<file path="src/rtl/pc_sequencer.sv">
// -----------------------------------------------------------------------------
// pc_sequencer
//
// Purpose:
//   Program-counter controller for the philv core. It owns the architectural
//   PC and runs an explicit IDLE -> FETCH -> EXEC sequence. It issues fetch
//   requests to instruction memory, holds the returned instruction while it
//   executes, and then advances the PC by +4 or loads it from a jump or
//   branch target.
//
// Optional feature:
//   PC_MISALIGN_TRAP_EN
//     Defined: a redirect to a target with target[1:0] != 0 loads TRAP_VECTOR
//       and pulses trap instead of redirect.
//     Undefined: trap is tied low and target[1:0] is masked to 2'b00.
//
// Ports:
//   clk           core clock; every state update happens on the rising edge
//   rst           asynchronous, active-high reset
//   run           level; keep fetching while high
//   halt          pulse; enter HALT at the next instruction boundary
//   fetch_req     fetch request to instruction memory
//   fetch_addr    fetch address; always equal to pc
//   fetch_ack     instruction memory returned the instruction at fetch_addr
//   instr_valid   a fetched instruction is held for execute
//   opcode        opcode of the held instruction
//   branch_taken  ALU branch result; only used with the branch opcode
//   target        jump or branch target from execute
//   exec_done     execute finished the held instruction; only used in EXEC
//   pc            architectural PC
//   redirect      one-cycle pulse when pc is loaded from target
//   trap          one-cycle pulse on a misaligned target (optional feature)
// -----------------------------------------------------------------------------

`ifndef INSTR_OPCODE_WIDTH
`define INSTR_OPCODE_WIDTH 7
`endif
`ifndef OPCODE_JAL
`define OPCODE_JAL 7'b1101111
`endif
`ifndef OPCODE_JALR
`define OPCODE_JALR 7'b1100111
`endif
`ifndef OPCODE_BRANCH
`define OPCODE_BRANCH 7'b1100011
`endif

module pc_sequencer #(
  parameter int unsigned     N            = 32,
  parameter logic [N-1:0]    RESET_VECTOR = 32'h0000_0000,
  parameter logic [N-1:0]    TRAP_VECTOR  = 32'h0000_0100
) (
  input  logic                           clk,
  input  logic                           rst,
  input  logic                           run,
  input  logic                           halt,
  output logic                           fetch_req,
  output logic [N-1:0]                   fetch_addr,
  input  logic                           fetch_ack,
  output logic                           instr_valid,
  input  logic [`INSTR_OPCODE_WIDTH-1:0] opcode,
  input  logic                           branch_taken,
  input  logic [N-1:0]                   target,
  input  logic                           exec_done,
  output logic [N-1:0]                   pc,
  output logic                           redirect,
  output logic                           trap
);

  typedef enum logic [1:0] {
    ST_IDLE  = 2'd0,
    ST_FETCH = 2'd1,
    ST_EXEC  = 2'd2,
    ST_HALT  = 2'd3
  } state_t;

  localparam logic [N-1:0] PC_STEP = {{(N-3){1'b0}}, 3'd4};

  state_t         state_q, state_d;
  logic [N-1:0]   pc_q, pc_d;
  logic           halt_pending_q, halt_pending_d;
  logic           fetch_req_q, fetch_req_d;
  logic           instr_valid_q, instr_valid_d;
  logic           redirect_q, redirect_d;
  logic           take_target_s;
`ifdef PC_MISALIGN_TRAP_EN
  logic           trap_q, trap_d;
`else
  logic           unused_ok_s;
`endif

  // A control transfer happens on JAL, JALR, or a branch whose condition held;
  // branch_taken is meaningless for any other opcode.
  assign take_target_s = (opcode == `OPCODE_JAL) ||
                         (opcode == `OPCODE_JALR) ||
                         ((opcode == `OPCODE_BRANCH) && branch_taken);

  // Next-state, next-PC and next-output computation.
  always_comb begin
    state_d        = state_q;
    pc_d           = pc_q;
    // A halt pulse is remembered until reset, so it is honoured at the next
    // instruction boundary even if it arrives mid-fetch.
    halt_pending_d = halt_pending_q | halt;
    redirect_d     = 1'b0;
`ifdef PC_MISALIGN_TRAP_EN
    trap_d         = 1'b0;
`endif

    case (state_q)
      ST_IDLE: begin
        if (halt_pending_d) begin
          state_d = ST_HALT;
        end else if (run) begin
          state_d = ST_FETCH;
        end else begin
          state_d = ST_IDLE;
        end
      end

      ST_FETCH: begin
        // pc (and therefore fetch_addr) is untouched here, so the address
        // stays stable for as long as the ack is withheld.
        if (fetch_ack) begin
          state_d = ST_EXEC;
        end else begin
          state_d = ST_FETCH;
        end
      end

      ST_EXEC: begin
        if (exec_done) begin
          if (take_target_s) begin
`ifdef PC_MISALIGN_TRAP_EN
            if (target[1:0] != 2'b00) begin
              pc_d   = TRAP_VECTOR;
              trap_d = 1'b1;
            end else begin
              pc_d       = target;
              redirect_d = 1'b1;
            end
`else
            pc_d       = {target[N-1:2], 2'b00};
            redirect_d = 1'b1;
`endif
          end else begin
            // Natural modulo-2^N wrap of the adder is the intended behaviour.
            pc_d = pc_q + PC_STEP;
          end

          if (halt_pending_d) begin
            state_d = ST_HALT;
          end else if (run) begin
            state_d = ST_FETCH;
          end else begin
            state_d = ST_IDLE;
          end
        end else begin
          state_d = ST_EXEC;
        end
      end

      ST_HALT: begin
        state_d = ST_HALT;
      end

      default: begin
        state_d = ST_IDLE;
      end
    endcase

    // Outputs are registered from the next state so that they line up with
    // the state they describe.
    fetch_req_d   = (state_d == ST_FETCH);
    instr_valid_d = (state_d == ST_EXEC);
  end

  // Sequencer state, PC and registered outputs.
  always_ff @(posedge clk or posedge rst) begin
    if (rst) begin
      state_q        <= ST_IDLE;
      pc_q           <= RESET_VECTOR;
      halt_pending_q <= 1'b0;
      fetch_req_q    <= 1'b0;
      instr_valid_q  <= 1'b0;
      redirect_q     <= 1'b0;
`ifdef PC_MISALIGN_TRAP_EN
      trap_q         <= 1'b0;
`endif
    end else begin
      state_q        <= state_d;
      pc_q           <= pc_d;
      halt_pending_q <= halt_pending_d;
      fetch_req_q    <= fetch_req_d;
      instr_valid_q  <= instr_valid_d;
      redirect_q     <= redirect_d;
`ifdef PC_MISALIGN_TRAP_EN
      trap_q         <= trap_d;
`endif
    end
  end

  assign pc          = pc_q;
  assign fetch_addr  = pc_q;
  assign fetch_req   = fetch_req_q;
  assign instr_valid = instr_valid_q;
  assign redirect    = redirect_q;

`ifdef PC_MISALIGN_TRAP_EN
  assign trap = trap_q;
`else
  // Without the trap feature the low target bits and the trap vector have no
  // function.
  assign trap        = 1'b0;
  assign unused_ok_s = ^{target[1:0], TRAP_VECTOR};
`endif

endmodule

</file>
<file path="config.mk">
export PLATFORM = asap7
export DESIGN_NAME = pc_sequencer
export DESIGN_NICKNAME = d
export VERILOG_FILES = /design/src/rtl/pc_sequencer.sv
export SDC_FILE = /design/constraint.sdc
export NUM_CORES = 1
export LEC_CHECK = 0
export ABC_AREA = 1
export BUFFER_PORTS_ARGS = -buffer_cell BUFx3_ASAP7_75t_R
export CAP_MARGIN = 30
export CORE_MARGIN = 1.2
export CORE_UTILIZATION = 34
export CORNER = BC
export DETAILED_ROUTE_END_ITERATION = 8
export PLACE_DENSITY = 0.69
export SLEW_MARGIN = 20
export SYNTH_ARGS = -nofsm -noshare
export SYNTH_HDL_FRONTEND = slang
export SYNTH_SLANG_ARGS = --single-unit
</file>
<file path="constraint.sdc">
# times in ps, capacitances in fF
create_clock -name clk -period 225 [get_ports clk]
set_clock_uncertainty 15 [all_clocks]
set_input_delay 45 -clock clk [delete_from_list [all_inputs] [get_ports clk]]
set_output_delay 45 -clock clk [all_outputs]
set_load 1 [all_outputs]
</file>
Word level (Yosys, flattened, before mapping). Index checks and enable logic that the tools add are counted.

Add/sub/neg operators: 1. Equal/unequal tests: 8. Multiplexer cells: 9. Bitwise logic cells: 1. Reduce and logical (&&, ||, !) cells: 5.

Operators with widths (number): $add A32 B3 Y32 const B (1); $mux W32 (1); $eq A7 B7 Y1 const B (3); $pmux W2 S4 (1); $eq A2 B2 Y1 const B (3); $mux W2 (3); $eq A2 B1 Y1 const B (2); $mux W1 (4); $logic_not A2 Y1 (1); $logic_or A1 B1 Y1 (2); $reduce_and A2 Y1 (1); $logic_and A1 B1 Y1 (1); $or A1 B1 Y1 (1).

Bits in registers: 38. Bits of input ports: 46. Output and inout port bits: 68. Logic and storage cells: 30.

Logic depth before layout (Yosys ltp).
Depth in word-level cells: 6. Mapped depth: 8. Gate-level depth less buffers: 8.

Worst setup path before layout. OpenSTA, ideal clock, no wires.

Path kind: register -> register. Start point: register pc_q[3] (netlist: fetch_addr[3]). End point: register pc_q[10] (netlist: fetch_addr[10]). Setup time: 15.6 ps. Arrival: 162.9 ps. Data required time: 194.4 ps. Setup slack: 31.5 ps. Cell stages (with the launch flop): 7. Buffers on the path: 0. Clock period less this slack: 193.5 ps. Cell sequence: DFFASRHQNx1 -> NOR2x2 -> NAND2x2 -> NOR2x2 -> XOR2x2 -> NOR2x1 -> OAI22x1.

Cells in the longest elaborated chain, start to end: 2.

Ends and longest elaborated chain: start: declaration (RTL line 80) `logic [N-1:0] pc_q, pc_d;`; start signal: assignment (RTL line 192) `pc_q <= pc_d;`; $add A32 B3 Y32 (RTL line 148) `pc_d = pc_q + PC_STEP;`; $mux W32 (RTL line 133) `if (take_target_s) begin`.

Every way passes these cells. A chain may end at the register's enable or synchronous reset.

Worst setup path in the final report.
Start point: register pc_q[3] (netlist: fetch_addr[3]). End point: register pc_q[25] (netlist: fetch_addr[25]).

The elaborated chain is that of the path after synthesis.

==> results by group <==
Logic synthesis
  – Top-count cell post-synth: NOR2x1
  – Register area share after synthesis: 0.293
  – Largest area contributor in the netlist: DFFASRHQNx1
  – Synth Cell Area: 46.5 um2
  – Top cells by area, synth: DFFASRHQNx1 (29%), NOR2x1 (12%), OAI21x1 (11%)
  – Synth top area share: 0.293
  – Post-synth ARST share: 1.00
  – Cell count after synthesis: 388
  – Primary FF master, synth: DFFASRHQNx1
  – Synth top cells by count: NOR2x1 (65), INVx1 (49), NAND2x1 (45), OAI21x1 (45), BUFx2 (40)
  – Post-synthesis cell type count: 30
  – Number of synthesized register bits: 36
  – Syn. warnings: 1
  – Mean Syn Cell Area: 0.120 um2

Detailed routing
  – Wirelength per Cell: 1.73 um
  – DRT iter0 DRCs: 69
  – Routed wire length: 1050 um
  – # DRC: 0
  – Drt via density: 5.77
  – Drt pass-1 iters: 3
  – DRT antenna net count: 0
  – Vias: 3515

Power and ir drop
  – Peak VDD IR: 0.00252 V
  – Post-layout power: 0.426 mW
  – Pleak: 43.3 nW
  – Pwr dens: 7160 mW/mm2

Clock network
  – CTS tree: built
  – Cts bufs inserted: 5
  – Clock tree buffer depth: 2
  – Clock Sink Count: 36
  – CTS Root Cell: BUFx4
  – Clk Latency, worst-skew pair: 43 ps
  – Cts repair resizes: 0
  – Setup Fix Bufs, Post-CTS: 0
  – Reg clk slew, reported paths: 18 ps
  – # hold bufs at CTS: 26
  – Number of H-tree levels: 2

Global routing
  – Gr ovfl total: 0
  – GRT Util Overall: 0.0658
  – Largest net degree at the start of global routing: 37
  – Via count of the first global-routing pass: 3529
  – Global-route wire length before repair: 1680 um

Floorplan
  – Core box area: 132 um2
  – Standard-cell row count: 42
  – Die area: 199 um2
  – Die H: 14.1 um
  – Chip width: 14.1 um
  – I/O pins: 114
  – Initial core utilization: 0.353

Timing
  – Actual slew at the worst max-slew pin: 84.9 ps
  – Hold slack: 0.413 ps
  – TNS Setup: 0 ps
  – Fmax: 4840 MHz
  – Final setup viols: 0
  – Rel. slew slack: 0.735
  – Slew Viols, Final: 0
  – RSZ-0062 raised after global routing: false
  – Fin crit share: 0.919
  – Min Clock Period, post-route: 207 ps
  – Hold Violations, Final: 0

Place
  – PortBufs: 106
  – HPWL after DPL: 884 um
  – GPL Wtd Cong: 0.541

Flow run
  – MaxCap Viol Count: 0

Setup path
  – R2R cell count: 6
  – Capture point of the worst reg-to-reg path: fetch_addr[25]$_DFFE_PP0P_
  – CP Launch Point: fetch_addr[3]$_DFFE_PP0P_
  – R2R Setup Slk: 18 ps
  – Data arrival time of the worst path: 221 ps
  – Critical Path Start Type: flop
  – Critical R2R Launch: fetch_addr[3]$_DFFE_PP0P_
  – Max FO, Critical Path: 5
  – Crit. End Element: flop
  – Kind of critical path: reg2reg
  – Worst path required time: 239 ps

Finish
  – Layout area overhead: 27.7%
  – Fill cells: 719
  – Antenna cells: 0
  – Fin nets: 570
  – Layout cell share with drive strength beyond 1: 0.364

Run status
  – Status: finished clean

Min path
  – Worst Hold Launch: target[8]
  – Hold Crit Depth: 3
  – Min-Delay Endpoint: fetch_addr[8]$_DFFE_PP0P_
  – Hold Path Class: in2reg
## placed cells by master (no fill, tap or decap), drive strengths merged, types with 8 or more instances in the layout
cell       instances
AOI21             27
BUF              145
DFFASRHQN         36
AND2              15
INV               55
TIEHI             36
NAND2             53
NOR2              70
XOR2               8
OAI21             45
## report_power, final
part           switching, mW  internal [mW]
Clock                 0.0910         0.0882
Combinational         0.0251         0.0286
Sequential                 0          0.193
Total                  0.116          0.309
## metrics by stage
step	setup slack (ps)	cells	cell area, um2	utilization
floorplan	31.5	427	48.2	-
global placement	23.0	575	56.6	0.430
detailed placement	21.2	575	56.6	0.430
CTS	19.2	609	59.4	0.451
global route	13.9	609	59.4	0.451
finish	18.3	609	59.4	0.451
## worst max-delay path: stages (launching register included)
cell and delay (ps):
DFFASRHQNx1 58, NOR2x2 21, NAND2x2 22, NOR2x2 25, NAND3x1 25, AOI21x1 13
OAI21x1 10
## worst max path at each step
stage	endpoint	slack (ps)	cells after the start
floorplan	fetch_addr[10]$_DFFE_PP0P_	31	6
global placement	fetch_addr[10]$_DFFE_PP0P_	23	6
detailed placement	fetch_addr[10]$_DFFE_PP0P_	21	6
CTS	fetch_addr[25]$_DFFE_PP0P_	19	6
global route	fetch_addr[25]$_DFFE_PP0P_	14	6
finish	fetch_addr[25]$_DFFE_PP0P_	18	6
## registers in the layout, indices dropped and copies added (netlist names)
name            count
redirect            1
state_q             2
fetch_req           1
fetch_addr         30
halt_pending_q      1
instr_valid         1
## logic make-up after synthesis
logic type	synth area share
xor+xnor	0.0320
compound gates	0.224
flops	0.293
other cells	0.00188
simple gates	0.312
buf+inv	0.137
## per-layer routing
layer  vias up  routed length [um]  track usage
M7           -                   0            0
M3         190                 486        0.129
M6           0                   0            0
M1        1395                   -            -
M2        1867                 401        0.145
M4          63                 102       0.0254
M5           0                  60       0.0230
## area by class of cell
cell class / count / area, um2 / area share
tie: 41 / 1.79 / 0.0302
tap: 84 / 2.45 / 0.0412
multi-input combinational: 248 / 26.4 / 0.445
inverter: 53 / 2.39 / 0.0403
timing repair buffer: 139 / 11.8 / 0.198
clock inverter: 2 / 0.160 / 0.00270
sequential: 36 / 13.6 / 0.230
clock buffer: 6 / 0.744 / 0.0125
(Power assumes the default switching activity.)
